This design was run with a modified .lib file in place of the original IHP SG13G2 PDK's. Gate delays, capacitances and power were changed (see the excerpt below), so these are not the results of the original IHP SG13G2. The PDK's .lef, .gds and wire RC files are unchanged.

===== src/rtl/tomasulo_regfile.sv =====
// Architectural register file with a Tomasulo register-status table (busy bit + producer ROB tag per register).
// Reads are combinational with a commit-to-read bypass; commits, renames and flushes update state on the clock edge.
module tomasulo_regfile #(
    parameter int XLEN  = 32,
    parameter int NREG  = 32,
    parameter int AW    = $clog2(NREG),
    parameter int TAG_W = 4,
    parameter int NRD   = 2,
    parameter int NCMT  = 2
) (
    input  logic                  clk,
    input  logic                  reset_n,
    input  logic [NRD*AW-1:0]     rd_addr,
    output logic [NRD*XLEN-1:0]   rd_data,
    output logic [NRD-1:0]        rd_busy,
    output logic [NRD*TAG_W-1:0]  rd_tag,
    input  logic                  ren_en,
    input  logic [AW-1:0]         ren_addr,
    input  logic [TAG_W-1:0]      ren_tag,
    input  logic [NCMT-1:0]       cmt_en,
    input  logic [NCMT*AW-1:0]    cmt_addr,
    input  logic [NCMT*TAG_W-1:0] cmt_tag,
    input  logic [NCMT*XLEN-1:0]  cmt_data,
    input  logic                  flush,
    output logic [NREG-1:0]       busy_vec
);

    logic [XLEN-1:0]  value_q [NREG];
    logic [TAG_W-1:0] tag_q   [NREG];
    logic [NREG-1:0]  busy_q;

    logic [NREG-1:0]  wr_hit;
    logic [XLEN-1:0]  wr_data [NREG];
    logic [TAG_W-1:0] wr_tag  [NREG];

    logic [AW-1:0]    ra;
    logic             bp_hit;
    logic [XLEN-1:0]  bp_data;
    logic [TAG_W-1:0] bp_tag;

    // Per-register commit winner: ports scanned in ascending order so the youngest enabled port wins.
    always_comb begin
        for (int r = 0; r < NREG; r++) begin
            wr_hit[r]  = 1'b0;
            wr_data[r] = '0;
            wr_tag[r]  = '0;
            for (int j = 0; j < NCMT; j++) begin
                if (cmt_en[j] && cmt_addr[j*AW +: AW] == AW'(r)) begin
                    wr_hit[r]  = 1'b1;
                    wr_data[r] = cmt_data[j*XLEN +: XLEN];
                    wr_tag[r]  = cmt_tag[j*TAG_W +: TAG_W];
                end
            end
        end
        wr_hit[0] = 1'b0;
    end

    // Register 0 is never written after reset, so it stays value 0, not busy, tag 0.
    always_ff @(posedge clk or negedge reset_n) begin
        if (!reset_n) begin
            busy_q <= '0;
            for (int r = 0; r < NREG; r++) begin
                value_q[r] <= '0;
                tag_q[r]   <= '0;
            end
        end else begin
            for (int r = 1; r < NREG; r++) begin
                if (wr_hit[r])
                    value_q[r] <= wr_data[r];
                if (flush) begin
                    busy_q[r] <= 1'b0;
                end else if (ren_en && ren_addr == AW'(r)) begin
                    busy_q[r] <= 1'b1;
                    tag_q[r]  <= ren_tag;
                end else if (wr_hit[r] && busy_q[r] && tag_q[r] == wr_tag[r]) begin
                    busy_q[r] <= 1'b0;
                end
            end
        end
    end

    // Read ports see committing values this cycle but not a same-cycle rename.
    always_comb begin
        rd_data = '0;
        rd_busy = '0;
        rd_tag  = '0;
        ra      = '0;
        bp_hit  = 1'b0;
        bp_data = '0;
        bp_tag  = '0;
        for (int i = 0; i < NRD; i++) begin
            ra      = rd_addr[i*AW +: AW];
            bp_hit  = 1'b0;
            bp_data = '0;
            bp_tag  = '0;
            for (int j = 0; j < NCMT; j++) begin
                if (cmt_en[j] && cmt_addr[j*AW +: AW] == ra) begin
                    bp_hit  = 1'b1;
                    bp_data = cmt_data[j*XLEN +: XLEN];
                    bp_tag  = cmt_tag[j*TAG_W +: TAG_W];
                end
            end
            if (reset_n && ra != '0) begin
                rd_data[i*XLEN +: XLEN]   = bp_hit ? bp_data : value_q[ra];
                rd_busy[i]                = busy_q[ra] && !(bp_hit && bp_tag == tag_q[ra]);
                rd_tag[i*TAG_W +: TAG_W]  = tag_q[ra];
            end
        end
    end

    assign busy_vec = busy_q;

endmodule


===== config.mk =====
export PLATFORM = ihp-sg13g2
export DESIGN_NAME = tomasulo_regfile
export DESIGN_NICKNAME = d
export VERILOG_FILES = /design/src/rtl/tomasulo_regfile.sv
export SDC_FILE = /design/constraint.sdc
export NUM_CORES = 2
export LEC_CHECK = 0
export ABC_AREA = 1
export ABC_CLOCK_PERIOD_IN_PS = 2900
export BUFFER_PORTS_ARGS = -buffer_cell sg13g2_buf_4
export CAP_MARGIN = 20
export CORE_ASPECT_RATIO = 1.2
export CORE_MARGIN = 20
export CORE_UTILIZATION = 35
export DETAILED_ROUTE_END_ITERATION = 8
export LIB_FILES = /design/modified/sg13g2_stdcell_typ_1p20V_25C.lib
export SLEW_MARGIN = 10
export SYNTH_ARGS = -nofsm -noshare
export SYNTH_HDL_FRONTEND = slang
export SYNTH_SLANG_ARGS = --single-unit

===== constraint.sdc =====
create_clock -name clk -period 2.9 [get_ports clk]
set_clock_uncertainty 0.1 [all_clocks]
set_input_delay 0.725 -clock clk [delete_from_list [all_inputs] [get_ports clk]]
set_output_delay 0.725 -clock clk [all_outputs]
set_load 0.02 [all_outputs]

===== ihp-sg13g2_excerpts/config.mk =====
# Some lines of ihp-sg13g2/config.mk
# A value set with ?= is a default, which the design's own settings replace.
export DONT_USE_CELLS += \
sg13g2_lgcp_1 \
sg13g2_sighold \
sg13g2_slgcp_1 \
sg13g2_dfrbp_2
export IO_PLACER_V ?= Metal2
export IO_PLACER_H ?= Metal3
export CORE_MARGIN ?= 17.5
export PLACE_DENSITY ?= 0.65
export MIN_ROUTING_LAYER    ?= Metal2
export MAX_ROUTING_LAYER    ?= Metal5

===== ihp-sg13g2_excerpts/tech.lef =====
# Some lines of ihp-sg13g2/lef/sg13g2_tech.lef
LAYER Metal2
  TYPE ROUTING ;
  DIRECTION VERTICAL ;
  PITCH 0.48 ;
  WIDTH 0.20 ;
END Metal2
LAYER Metal3
  TYPE ROUTING ;
  DIRECTION HORIZONTAL ;
  PITCH 0.42 ;
  WIDTH 0.20 ;
END Metal3
LAYER Metal4
  TYPE ROUTING ;
  DIRECTION VERTICAL ;
  PITCH 0.48 ;
  WIDTH 0.20 ;
END Metal4
LAYER Metal5
  TYPE ROUTING ;
  DIRECTION HORIZONTAL ;
  PITCH 0.42 ;
  WIDTH 0.20 ;
END Metal5
# Some lines of ihp-sg13g2/lef/sg13g2_stdcell.lef
SITE CoreSite
  CLASS CORE ;
  SIZE 0.48 BY 3.78 ;
END CoreSite

===== ihp-sg13g2_excerpts/setRC.tcl =====
# Some lines of ihp-sg13g2/setRC.tcl
# kohm/um and pF/um, for estimates until the routed wires are extracted.
set_layer_rc -layer Metal2 -resistance 2.53519E-03 -capacitance 1.69121E-04
set_layer_rc -layer Metal3 -resistance 1.54329E-03 -capacitance 1.82832E-04
set_layer_rc -layer Metal4 -resistance 6.31424E-04 -capacitance 1.66454E-04
set_layer_rc -layer Metal5 -resistance 6.84051E-04 -capacitance 8.57431E-05
set_wire_rc -signal -resistance 2.07259E-03 -capacitance 1.73072E-04
set_wire_rc -clock -resistance 2.48603E-03 -capacitance 1.44812E-04

===== ihp-sg13g2_excerpts/modified/cells.lib =====
/* Modified .lib (not the original IHP SG13G2 values) */
/* Excerpt of the modified library that the flow read. Cells: for some kinds of gate, the type with
   the most instances after synthesis. Some cells of the worst setup path after layout are included.
   Delay tables are given for some arcs of that path, cut to the rows and columns near its slews and
   loads. The other tables are samples, cut to their first index points. Everything else is left
   out. */
/* /design/modified/sg13g2_stdcell_typ_1p20V_25C.lib (modified) */
library (sg13g2_stdcell_typ_1p20V_25C) {
  delay_model : table_lookup;
  capacitive_load_unit (1,pf);
  leakage_power_unit : "1pW";
  time_unit : "1ns";
  voltage_unit : "1V";
  nom_voltage : 1.2;
  power_lut_template (POWER_7x7ds1) {
    variable_1 : input_transition_time;
    variable_2 : total_output_net_capacitance;
  }
  lu_table_template (TIMING_DELAY_7x7ds1) {
    variable_1 : input_net_transition;
    variable_2 : total_output_net_capacitance;
  }
  power_lut_template (passive_POWER_7x1ds1) {
    variable_1 : input_transition_time;
  }
  cell (sg13g2_a21oi_1) {
    area : 9.072;
    cell_leakage_power : 138.517;
    pin (Y) {
      direction : "output";
      function : "!((A1*A2)+B1)";
      max_capacitance : 0.3;
      timing () {
        related_pin : "A1";
        timing_sense : negative_unate;
        timing_type : combinational;
        cell_rise (TIMING_DELAY_7x7ds1) {
          index_1 ("0.0186, 0.0966");
          index_2 ("0.001, 0.0234, 0.039");
          values ( \
            "0.0384664, 0.146536, 0.220364", \
            "0.0595712, 0.173153, 0.247328" \
          );
        }
      }
    }
    pin (A1) {
      direction : "input";
      capacitance : 0.00343587;
      rise_capacitance : 0.00340395;
      fall_capacitance : 0.00346779;
    }
    pin (A2) {
      direction : "input";
      capacitance : 0.00347642;
      rise_capacitance : 0.00352923;
      fall_capacitance : 0.0034236;
    }
    pin (B1) {
      direction : "input";
      capacitance : 0.00328125;
      rise_capacitance : 0.00336163;
      fall_capacitance : 0.00320088;
    }
  }
  cell (sg13g2_and2_1) {
    area : 9.072;
    cell_leakage_power : 147.243;
    pin (X) {
      direction : "output";
      function : "(A*B)";
      max_capacitance : 0.3;
      timing () {
        related_pin : "A";
        timing_sense : positive_unate;
        timing_type : combinational;
        cell_rise (TIMING_DELAY_7x7ds1) {
          index_1 ("0.0186, 0.0966, 0.174");
          index_2 ("0.001, 0.0234");
          values ( \
            "0.0417674, 0.0851017", \
            "0.0620469, 0.105994", \
            "0.0753549, 0.119823" \
          );
        }
      }
    }
    pin (A) {
      direction : "input";
      capacitance : 0.00302565;
      rise_capacitance : 0.0030278;
      fall_capacitance : 0.00302348;
    }
    pin (B) {
      direction : "input";
      capacitance : 0.00301798;
      rise_capacitance : 0.0030815;
      fall_capacitance : 0.00295446;
    }
  }
  cell (sg13g2_buf_8) {
    area : 23.5872;
    cell_leakage_power : 540.298;
    pin (X) {
      direction : "output";
      function : "A";
      max_capacitance : 2.4;
      timing () {
        related_pin : "A";
        timing_sense : positive_unate;
        timing_type : combinational;
        cell_rise (TIMING_DELAY_7x7ds1) {
          index_1 ("0.0186, 0.0966");
          index_2 ("0.001, 0.1872");
          values ( \
            "0.0558704, 0.128711", \
            "0.0936785, 0.167695" \
          );
        }
      }
    }
    pin (A) {
      direction : "input";
      capacitance : 0.00890841;
      rise_capacitance : 0.0090572;
      fall_capacitance : 0.00875963;
    }
  }
  cell (sg13g2_dfrbpq_1) {
    area : 48.9888;
    cell_leakage_power : 801.51;
    pin (Q) {
      direction : "output";
      function : "IQ";
      max_capacitance : 0.3;
      timing () {
        related_pin : "CLK";
        timing_sense : non_unate;
        timing_type : rising_edge;
        cell_rise (TIMING_DELAY_7x7ds1) {
          index_1 ("0.0186, 0.0966");
          index_2 ("0.001, 0.0234");
          values ( \
            "0.106292, 0.150658", \
            "0.13184, 0.176597" \
          );
        }
      }
    }
    pin (CLK) {
      direction : "input";
      capacitance : 0.00299125;
      rise_capacitance : 0.0032069;
      fall_capacitance : 0.00273967;
      internal_power () {
        rise_power (passive_POWER_7x1ds1) {
          index_1 ("0.0186, 0.0966, 0.174");
          values ( \
            "0.00563387, 0.00543685, 0.00545032" \
          );
        }
      }
    }
    pin (D) {
      direction : "input";
      capacitance : 0.00153319;
      rise_capacitance : 0.00152229;
      fall_capacitance : 0.0015441;
    }
    pin (RESET_B) {
      direction : "input";
      capacitance : 0.00549359;
      rise_capacitance : 0.00550432;
      fall_capacitance : 0.00548465;
    }
    ff (IQ,IQN) {
      clear : "RESET_B'";
      clocked_on : "CLK";
      next_state : "D";
    }
  }
  cell (sg13g2_inv_1) {
    area : 5.4432;
    cell_leakage_power : 77.4939;
    pin (Y) {
      direction : "output";
      function : "!(A)";
      max_capacitance : 0.3;
    }
    pin (A) {
      direction : "input";
      capacitance : 0.00272408;
      rise_capacitance : 0.00277324;
      fall_capacitance : 0.00267492;
    }
  }
  cell (sg13g2_inv_8) {
    area : 18.144;
    pin (Y) {
      direction : "output";
      function : "!(A)";
      max_capacitance : 2.4;
      timing () {
        related_pin : "A";
        timing_sense : negative_unate;
        timing_type : combinational;
        cell_fall (TIMING_DELAY_7x7ds1) {
          index_1 ("0.0186, 0.0966");
          index_2 ("0.001, 0.1872");
          values ( \
            "0.0152996, 0.0694218", \
            "0.0298414, 0.113171" \
          );
        }
      }
    }
    pin (A) {
      direction : "input";
      capacitance : 0.0213282;
      rise_capacitance : 0.0217095;
      fall_capacitance : 0.0209468;
    }
  }
  cell (sg13g2_mux2_1) {
    area : 18.144;
    cell_leakage_power : 394.142;
    pin (X) {
      direction : "output";
      function : "(!S*A0)+(S*A1)";
      max_capacitance : 0.3;
      timing () {
        related_pin : "A0";
        timing_sense : positive_unate;
        timing_type : combinational;
        cell_rise (TIMING_DELAY_7x7ds1) {
          index_1 ("0.0186, 0.0966");
          index_2 ("0.001, 0.0234, 0.039");
          values ( \
            "0.074652, 0.141382, 0.183326", \
            "0.108209, 0.175254, 0.217289" \
          );
        }
      }
    }
    pin (A0) {
      direction : "input";
      capacitance : 0.00305861;
      rise_capacitance : 0.00310531;
      fall_capacitance : 0.00301189;
    }
    pin (A1) {
      direction : "input";
      capacitance : 0.00317307;
      rise_capacitance : 0.00321959;
      fall_capacitance : 0.00312655;
    }
    pin (S) {
      direction : "input";
      capacitance : 0.00555534;
      rise_capacitance : 0.00560625;
      fall_capacitance : 0.00550443;
    }
  }
  cell (sg13g2_nand2_1) {
    area : 7.2576;
    cell_leakage_power : 108.869;
    pin (Y) {
      direction : "output";
      function : "!(A*B)";
      max_capacitance : 0.3;
      internal_power () {
        related_pin : "B";
        rise_power (POWER_7x7ds1) {
          index_1 ("0.0186, 0.0966, 0.174");
          index_2 ("0.001, 0.0234");
          values ( \
            "0.0012468, 0.0013411", \
            "0.00114929, 0.00125409", \
            "0.00122365, 0.00121467" \
          );
        }
      }
    }
    pin (A) {
      direction : "input";
      capacitance : 0.00317452;
      rise_capacitance : 0.0032204;
      fall_capacitance : 0.00312864;
    }
    pin (B) {
      direction : "input";
      capacitance : 0.00327593;
      rise_capacitance : 0.00340563;
      fall_capacitance : 0.00314622;
    }
  }
  cell (sg13g2_nand3_1) {
    area : 9.072;
    pin (Y) {
      direction : "output";
      function : "!(A*B*C)";
      max_capacitance : 0.3;
      timing () {
        related_pin : "A";
        timing_sense : negative_unate;
        timing_type : combinational;
        cell_rise (TIMING_DELAY_7x7ds1) {
          index_1 ("0.174, 0.3294");
          index_2 ("0.001, 0.0234");
          values ( \
            "0.0427297, 0.116566", \
            "0.0535279, 0.15382" \
          );
        }
      }
    }
    pin (A) {
      direction : "input";
      capacitance : 0.00316775;
      rise_capacitance : 0.00320731;
      fall_capacitance : 0.00312818;
    }
    pin (B) {
      direction : "input";
      capacitance : 0.00331044;
      rise_capacitance : 0.0034264;
      fall_capacitance : 0.00319448;
    }
    pin (C) {
      direction : "input";
      capacitance : 0.00327709;
      rise_capacitance : 0.00341028;
      fall_capacitance : 0.0031439;
    }
  }
  cell (sg13g2_nor2_1) {
    area : 7.2576;
    cell_leakage_power : 137.653;
    pin (Y) {
      direction : "output";
      function : "!(A+B)";
      max_capacitance : 0.3;
    }
    pin (A) {
      direction : "input";
      capacitance : 0.00270621;
      rise_capacitance : 0.00268084;
      fall_capacitance : 0.00273157;
    }
    pin (B) {
      direction : "input";
      capacitance : 0.00259796;
      rise_capacitance : 0.00266357;
      fall_capacitance : 0.00253235;
    }
  }
  cell (sg13g2_nor3_1) {
    area : 9.072;
    pin (Y) {
      direction : "output";
      function : "!(A+B+C)";
      max_capacitance : 0.3;
      timing () {
        related_pin : "C";
        timing_sense : negative_unate;
        timing_type : combinational;
        cell_fall (TIMING_DELAY_7x7ds1) {
          index_1 ("0.0186, 0.0966");
          index_2 ("0.001, 0.0234");
          values ( \
            "0.018614, 0.0571795", \
            "0.0369903, 0.0931655" \
          );
        }
      }
    }
    pin (A) {
      direction : "input";
      capacitance : 0.00267977;
      rise_capacitance : 0.00264342;
      fall_capacitance : 0.00271612;
    }
    pin (B) {
      direction : "input";
      capacitance : 0.00268981;
      rise_capacitance : 0.00268126;
      fall_capacitance : 0.00269837;
    }
    pin (C) {
      direction : "input";
      capacitance : 0.0025799;
      rise_capacitance : 0.0026488;
      fall_capacitance : 0.00251099;
    }
  }
  cell (sg13g2_o21ai_1) {
    area : 9.072;
    cell_leakage_power : 108.91;
    pin (Y) {
      direction : "output";
      function : "!((A1+A2)*B1)";
      max_capacitance : 0.3;
      timing () {
        related_pin : "A2";
        timing_sense : negative_unate;
        timing_type : combinational;
        cell_rise (TIMING_DELAY_7x7ds1) {
          index_1 ("0.0186, 0.0966");
          index_2 ("0.001, 0.0234, 0.039");
          values ( \
            "0.0491264, 0.181746, 0.271938", \
            "0.0738338, 0.211673, 0.302161" \
          );
        }
      }
      internal_power () {
        related_pin : "B1";
        rise_power (POWER_7x7ds1) {
          index_1 ("0.0186, 0.0966");
          index_2 ("0.001, 0.0234, 0.039");
          values ( \
            "0.00113925, 0.00148473, 0.0014796", \
            "0.00103608, 0.00132595, 0.00135217" \
          );
        }
      }
    }
    pin (A1) {
      direction : "input";
      capacitance : 0.00364127;
      rise_capacitance : 0.00374131;
      fall_capacitance : 0.00354123;
    }
    pin (A2) {
      direction : "input";
      capacitance : 0.00360785;
      rise_capacitance : 0.00380974;
      fall_capacitance : 0.00340595;
    }
    pin (B1) {
      direction : "input";
      capacitance : 0.0034664;
      rise_capacitance : 0.00356359;
      fall_capacitance : 0.00336921;
    }
  }
  cell (sg13g2_or2_1) {
    area : 9.072;
    cell_leakage_power : 174.64;
    pin (X) {
      direction : "output";
      function : "(A+B)";
      max_capacitance : 0.3;
      timing () {
        related_pin : "A";
        timing_sense : positive_unate;
        timing_type : combinational;
        cell_rise (TIMING_DELAY_7x7ds1) {
          index_1 ("0.0186, 0.0966");
          index_2 ("0.001, 0.0234, 0.039");
          values ( \
            "0.0512937, 0.11133, 0.150854", \
            "0.0851127, 0.145625, 0.185198" \
          );
        }
      }
    }
    pin (A) {
      direction : "input";
      capacitance : 0.001975;
      rise_capacitance : 0.00196744;
      fall_capacitance : 0.00198255;
    }
    pin (B) {
      direction : "input";
      capacitance : 0.0018377;
      rise_capacitance : 0.00187917;
      fall_capacitance : 0.00179622;
    }
  }
  cell (sg13g2_tielo) {
    area : 7.2576;
    cell_leakage_power : 98.9201;
    pin (L_LO) {
      direction : "output";
      function : "0";
    }
  }
  cell (sg13g2_xnor2_1) {
    area : 14.5152;
    cell_leakage_power : 225.93;
    pin (Y) {
      direction : "output";
      function : "!(A^B)";
      max_capacitance : 0.3;
      timing () {
        related_pin : "A";
        timing_sense : non_unate;
        timing_type : combinational;
        cell_rise (TIMING_DELAY_7x7ds1) {
          index_1 ("0.0186, 0.0966");
          index_2 ("0.001, 0.0234, 0.039");
          values ( \
            "0.0342695, 0.117441, 0.174099", \
            "0.0516208, 0.137707, 0.194594" \
          );
        }
      }
    }
    pin (A) {
      direction : "input";
      capacitance : 0.00652128;
      rise_capacitance : 0.00655978;
      fall_capacitance : 0.00648278;
    }
    pin (B) {
      direction : "input";
      capacitance : 0.00590244;
      rise_capacitance : 0.00592715;
      fall_capacitance : 0.00587773;
    }
  }
}

Results with the modified .lib:
# ---- Word-level counts from Yosys, hierarchy flattened
# Cells that the tools add are included.
dict set report totals {
  inputBits 107
  reg_bits 1147
  elab_cells 776
}
dict set report classes {
  magnitude_cmp 4
  mux 315
  n_eq_ne 130
  n_reduce_logical 231
  n_bitwise 3
}
# op count
set op_table {}
lappend op_table {{$mux 32} 74}
lappend op_table {{$bmux 32 s5} 2}
lappend op_table {{$mux 4} 72}
lappend op_table {{$eq 5x5->1 const B} 48}
lappend op_table {{$logic_and 1x1->1} 165}
lappend op_table {{$mux 1} 163}
lappend op_table {{$eq 4x4->1} 33}
lappend op_table {{$eq 5x4->1 const B} 24}
lappend op_table {{$reduce_bool 3->1} 31}
lappend op_table {{$reduce_and 2->1} 31}
lappend op_table {{$eq 5x3->1 const B} 12}
lappend op_table {{$bmux 4 s5} 2}
lappend op_table {{$eq 5x2->1 const B} 6}
lappend op_table {{$eq 5x5->1} 4}
lappend op_table {{$eq 5x1->1 const B} 3}
lappend op_table {{$ge 6x6->1 const B} 2}
lappend op_table {{$lt 5x6->1 const B} 2}
lappend op_table {{$not 5->6} 2}
lappend op_table {{$bmux 1 s5} 2}
lappend op_table {{$reduce_bool 5->1} 2}
lappend op_table {{$logic_not 1->1} 2}
lappend op_table {{$not 1->1} 1}

# ---- Logic depth before layout (Yosys ltp)
dict set report logic_depth {
  ltp_word 9
  mapped_depth 17
  ltp_nobuf 14
}

# ---- Least setup slack after synthesis
# No wires, ideal clock.
dict set report synth_path {
  path_kind {input to output}
  from {in rd_addr[2]}
  to {out rd_data[9]}
  arrival_ns 1.599
  slack_ns 0.476
  path_stages 13
  required_time_ns 2.075
  n_path_buf 6
  path_cell_list {buf_8 > inv_4 > buf_8 > buf_16 > buf_16 > buf_16 > buf_8 > nand2_1 > a22oi_1 > a21oi_1 > nor4_2 > nor2_1 > nor2_1}
}
dict set report synth_between {
  elab_chain_cells 6
  word_cells_on_any_way 16
}
# item line
set synth_rtl {}
lappend synth_rtl {{start: declaration} 13} ;# input logic [NRD*AW-1:0] rd_addr,
lappend synth_rtl {{$not 5->6 (implied by the code) or $eq 5x5->1 (tied branches)} {104, 97}}
lappend synth_rtl {{$bmux 32 s5 or $logic_and 1x1->1 (tied branches)} {104, 97}}
lappend synth_rtl {{$mux 32 (implied by the code), or another cell as far along (2 in a row)} 104} ;# rd_data[i*XLEN +: XLEN] = bp_hit ? bp_data : value_q[ra];
lappend synth_rtl {{$mux 32} 104}
lappend synth_rtl {{$mux 32 *} 103} ;# if (reset_n && ra != '0) begin
lappend synth_rtl {{end: declaration} 14} ;# output logic [NRD*XLEN-1:0] rd_data,
# Mark *: on every way between the ends. The rest lies on a longest branch, timed or not. The select of a mux whose other input is x is not followed.

# ---- Worst setup path after layout
dict set report layout_path {
  from {in rd_addr[7]}
  to {out rd_data[61]}
}
# The elaborated chain is that of the path after synthesis.

# ---- The excerpt's cells in the synthesized netlist
# cell_type count total_area_um2
set synth_cell_usage {}
lappend synth_cell_usage {o21ai_1 2185 19822.3}
lappend synth_cell_usage {nand2_1 1671 12127.4}
lappend synth_cell_usage {dfrbpq_1 1147 56190.2}
lappend synth_cell_usage {a21oi_1 1033 9371.4}
lappend synth_cell_usage {inv_1 876 4768.2}
lappend synth_cell_usage {nand3_1 760 6894.7}
lappend synth_cell_usage {nor2_1 465 3374.8}
lappend synth_cell_usage {buf_8 388 9151.8}
lappend synth_cell_usage {nor3_1 139 1261.0}
lappend synth_cell_usage {xnor2_1 74 1074.1}
lappend synth_cell_usage {and2_1 42 381.0}
lappend synth_cell_usage {inv_8 5 90.7}
lappend synth_cell_usage {mux2_1 3 54.4}
lappend synth_cell_usage {or2_1 1 9.1}
lappend synth_cell_usage {tielo 1 7.3}
lappend synth_cell_usage {{types not in the excerpt (23)} 2246 24517.9}
lappend synth_cell_usage {total 11036 149096.5}

# ---- Worst setup path after layout, arc by arc
# With extracted wires. A load is pins plus wire; the timer also models wire resistance, so a delay can differ from the table's value at that load.
dict set report layout_launch {
  path_kind {input to output}
  input_arrival_ns 0.7250
}
# cell_type arc edge_in_out input_wire_delay_ns in_slew_ns fanout load_pF cell_delay_ns
set layout_arcs {}
lappend layout_arcs {buf_8 {A -> X} {rise -> rise} 0.0002 0.0003 3 0.0791 0.0745}
lappend layout_arcs {inv_8 {A -> Y} {rise -> fall} 0.0055 0.0518 5 0.1313 0.0635}
lappend layout_arcs {buf_8 {A -> X} {fall -> fall} 0.0059 0.0634 7 0.0843 0.1123}
lappend layout_arcs {buf_8 {A -> X} {fall -> fall} 0.0012 0.0474 8 0.0706 0.0996}
lappend layout_arcs {buf_1 {A -> X} {fall -> fall} 0.0041 0.0424 2 0.0100 0.0850}
lappend layout_arcs {nor2_1 {B -> Y} {fall -> rise} 0.0001 0.0401 1 0.0044 0.0487}
lappend layout_arcs {nor3_1 {C -> Y} {rise -> fall} 0.0000 0.0443 1 0.0042 0.0311}
lappend layout_arcs {o21ai_1 {A2 -> Y} {fall -> rise} 0.0000 0.0343 1 0.0224 0.1815}
lappend layout_arcs {nand4_1 {C -> Y} {rise -> fall} 0.0007 0.2076 1 0.0298 0.2616}
lappend layout_arcs {nand3_1 {A -> Y} {fall -> rise} 0.0013 0.2469 1 0.0058 0.0662}
lappend layout_arcs {nor2b_2 {A -> Y} {rise -> fall} 0.0000 0.0630 1 0.0111 0.0364}
lappend layout_arcs {nor2_1 {B -> Y} {fall -> rise} 0.0002 0.0267 1 0.0062 0.0535}
lappend layout_arcs {nor2_2 {B -> Y} {rise -> fall} 0.0000 0.0551 1 0.0180 0.0443}
lappend layout_arcs {buf_8 {A -> X} {fall -> fall} 0.0004 0.0400 1 0.0190 0.0795}
lappend layout_arcs {buf_4 {A -> X} {fall -> fall} 0.0006 0.0232 1 0.0237 0.0802}
dict set report layout_capture {
  arrival_ns 2.0637
  required_time_ns 2.0750
  slack_ns 0.0113
}

Results with the modified .lib:
==> reports/qor.txt <==
======================================================================================================
Run status .............................................................................. complete, but fails checks
Violations in the final reports ......................................................... max-fanout violations
Fin crit period .........................................................................      2.89 ns
Y dimension of the die ..................................................................       755 um
Number of remaining DRC errors ..........................................................            0
Critical path startpoint category ....................................................... primary input
Number of max-slew violations in the final report .......................................            0
Final Cycle Share .......................................................................        99.6%
Data arrival time of the critical path ..................................................      2.06 ns
CTS tree ................................................................................         done
Final routed wirelength across all metal layers .........................................    596000 um
Congestion Overflow GR ..................................................................            0
Max Clk Rate ............................................................................      346 MHz
Total vias in the final route ...........................................................        95748
Weighted congestion reported at the end of routability-driven placement .................        0.619
Total of flip-flops plus latches after synthesis ........................................         1147
Layout overhead on the synthesized area .................................................        13.5%
Core Region .............................................................................  423000 um^2
Horiz. Die Dim ..........................................................................       636 um
Largest net degree at the start of global routing .......................................           17
Path type of the worst min-delay path ...................................................   reg -> reg
Average footprint of a synthesized cell .................................................    13.5 um^2
Final core utilization ..................................................................        40.0%
Global-route wire length before repair ..................................................    801000 um
Largest vdd supply drop .................................................................      11.8 mV
Final-stage net count ...................................................................        12510
Number of global-route vias before repair ...............................................        85412
DRC marker count from the first detailed-route iteration ................................        11649
Final HPWL DP ...........................................................................    478000 um
Number of buffers added by the clock tree synthesis step ................................          193
N_diodes ................................................................................            0
DIE AREA ................................................................................  480000 um^2
GRT Total Usage .........................................................................        15.3%
Count of mapped cells out of synthesis ..................................................        11036
Post-synthesis cell area ................................................................  149000 um^2
Clock sink total ........................................................................         1147
Worst hold slack ........................................................................    0.0975 ns
Mapped Nets .............................................................................        11143
I/O pin cnt .............................................................................          213
Share of final-layout standard cells stronger than drive strength 1 .....................        13.2%
Buffer levels on the longest clock path .................................................            4
Hold violation count in the final report ................................................            0
Clock latency reported for the late side of the worst-skew pair .........................      0.46 ns
Largest driver fanout on the critical path ..............................................            8
Wire per inst ...........................................................................      48.0 um
Count of final setup violators ..........................................................            0
Routed Antenna Nets .....................................................................            0
Drt via density .........................................................................         7.71
Classification of the worst setup path ..................................................    in -> out
Port Buffer Count .......................................................................          211
Required time of the worst setup path ...................................................      2.08 ns
Share of the yosys chip area belonging to registers .....................................        37.7%
Worst Max-Slew Pin Slew .................................................................     0.944 ns
Power density of the placed cells .......................................................  220 nW/um^2
Row count ...............................................................................          188
Count of fill cells added during filler insertion .......................................        27012
Top library cells by usage in the layout, fill and taps aside ........................... 2185 x o21ai_1, 1663 x nand2_1, 1392 x buf_1
Total of warnings raised by yosys .......................................................            1
Rel. slew slack .........................................................................        62.3%
Leakage .................................................................................      27.5 uW
Most common cell after layout, fill and taps aside ......................................      o21ai_1
Starting Density ........................................................................        35.2%
Number of tap cells added at floorplan ..................................................            0
RSZ-0062 raised after global routing ....................................................          yes
Initial antenna violation count .........................................................            3
Max-capacitance violation count .........................................................            0
Predominant post-synthesis flop cell ....................................................     dfrbpq_1
Number of max-fanout violations in the final report .....................................            1
Number of distinct library cells after synthesis ........................................           38
Root buf cell ...........................................................................       buf_16
Overall power after layout ..............................................................     37300 uW
Clock transition at the register clock pins on the worst setup and hold paths after CTS .      0.02 ns
Detailed-router iteration count before antenna repair ...................................            6
Kind of end point of the critical path .................................................. primary output
Number of levels in the clock H-tree ....................................................            5
======================================================================================================
-- layout make-up --
cell class                 instances  area, um^2  share of cell area (%)
sequential                      1147       56200                    33.2
clock inverter                     2        16.3                 0.00965
clock buffer                     209        9480                    5.60
timing repair buffer            2480       29300                    17.3
tie                                1        7.26                 0.00429
inverter                         977        5710                    3.37
multi-input combinational       7603       68600                    40.5
-- final timing paths --
kind	to	cells past startpoint	slack, ns	from
min in group asynchronous	value_q[956]$_DFFE_PN0P_	3	0.69	reset_n
min reg2reg	tag_q[64]$_DFFE_PN0P_	2	0.1	tag_q[64]$_DFFE_PN0P_
max in group asynchronous	value_q[324]$_DFFE_PN0P_	8	0.80	reset_n
min	tag_q[64]$_DFFE_PN0P_	2	0.1	tag_q[64]$_DFFE_PN0P_
max	rd_data[61]	15	0.01	rd_addr[7]
max reg2reg	busy_vec[19]$_DFFE_PN0P_	6	2.04	tag_q[50]$_DFFE_PN0P_
-- metal layers --
| layer | GRT usage (%) | share of wire, % | vias to the layer above | wire length (um) |
|---|---|---|---|---|
| Metal1 | - | - | 41101 | - |
| Metal2 | 33.2 | 38 | 45377 | 228000 |
| Metal3 | 24.8 | 45 | 8705 | 265000 |
| Metal4 | 3.53 | 16 | 565 | 93300 |
| Metal5 | 0.567 | 1.6 | - | 9610 |
-- where the power goes --
| part | total (uW) | switching (uW) | internal [uW] |
|---|---|---|---|
| clock network | 13600 | 5850 | 7770 |
| registers | 15200 | 1850 | 13400 |
| logic | 8470 | 5970 | 2500 |
-- worst max-delay path: stages --
cell,delay (ns)
buf_8,0.07
inv_8,0.06
buf_8,0.11
buf_8,0.10
buf_1,0.09
nor2_1,0.05
nor3_1,0.03
o21ai_1,0.18
nand4_1,0.26
nand3_1,0.07
nor2b_2,0.04
nor2_1,0.05
nor2_2,0.04
buf_8,0.08
buf_4,0.08
-- per-stage QoR --
stage / area [um^2] / setup slack (ns) / std cells / setup TNS [ns]
3_5_place_dp: 158000 / -0.364 / 12180 / -14.11
3_3_place_gp: 157000 / -0.373 / 12171 / -8.66
2_1_floorplan: 149000 / 0.476 / 11036 / 0
6_report: 169000 / 0.0113 / 12419 / 0
5_1_grt: 169000 / -0.0516 / 12419 / -0.406
4_1_cts: 168000 / -0.00900 / 12390 / -0.0146
-- synthesized netlist by cell type, types with 2 or more instances --
| cell type | n | area share, % |
|---|---|---|
| nand2_1 | 1671 | 8.1 |
| nand2_2 | 46 | 0.34 |
| and2_1 | 42 | 0.26 |
| nand2b_1 | 104 | 0.63 |
| and3_1 | 15 | 0.13 |
| inv_2 | 64 | 0.31 |
| buf_16 | 26 | 0.79 |
| buf_8 | 388 | 6.1 |
| a21o_1 | 25 | 0.21 |
| inv_1 | 876 | 3.2 |
| buf_2 | 311 | 1.9 |
| mux2_1 | 3 | 0.037 |
| nor2_2 | 33 | 0.24 |
| xnor2_1 | 74 | 0.72 |
| nand3_1 | 760 | 4.6 |
| nand3b_1 | 58 | 0.49 |
| nor3_1 | 139 | 0.85 |
| a21oi_1 | 1033 | 6.3 |
| buf_4 | 260 | 2.5 |
| nor3_2 | 20 | 0.22 |
| nor2b_1 | 59 | 0.36 |
| nor4_2 | 2 | 0.029 |
| a221oi_1 | 42 | 0.41 |
| nor2_1 | 465 | 2.3 |
| dfrbpq_1 | 1147 | 38 |
| inv_8 | 5 | 0.061 |
| xor2_1 | 15 | 0.15 |
| nor4_1 | 11 | 0.080 |
| nand4_1 | 28 | 0.20 |
| o21ai_1 | 2185 | 13 |
| buf_1 | 323 | 1.6 |
| inv_4 | 32 | 0.23 |
| a22oi_1 | 769 | 5.6 |
-- timing repair --
item,in CTS,in global routing
pin swaps,31,59
setup buffers,3,33
endpoints found under the setup margin,73,67
endpoints found under the hold margin,0,0
hold buffers,0,0
gates resized for setup,169,165
-- logic make-up after synthesis --
group	after synthesis	share of synthesized area (%)
other	1	0.00487
muxes	3	0.0365
buffers and inverters	2285	16.7
and+or+nand+nor	3456	18.9
DFF	1147	37.7
AOI/OAI and AO/OA	4055	25.8
xor gates and xnor gates	89	0.866
-- state kept, by name, indices dropped and copies added (netlist names) --
name      cells
value_q     992
tag_q       124
busy_vec     31
Power figures use the tool's default switching activity.
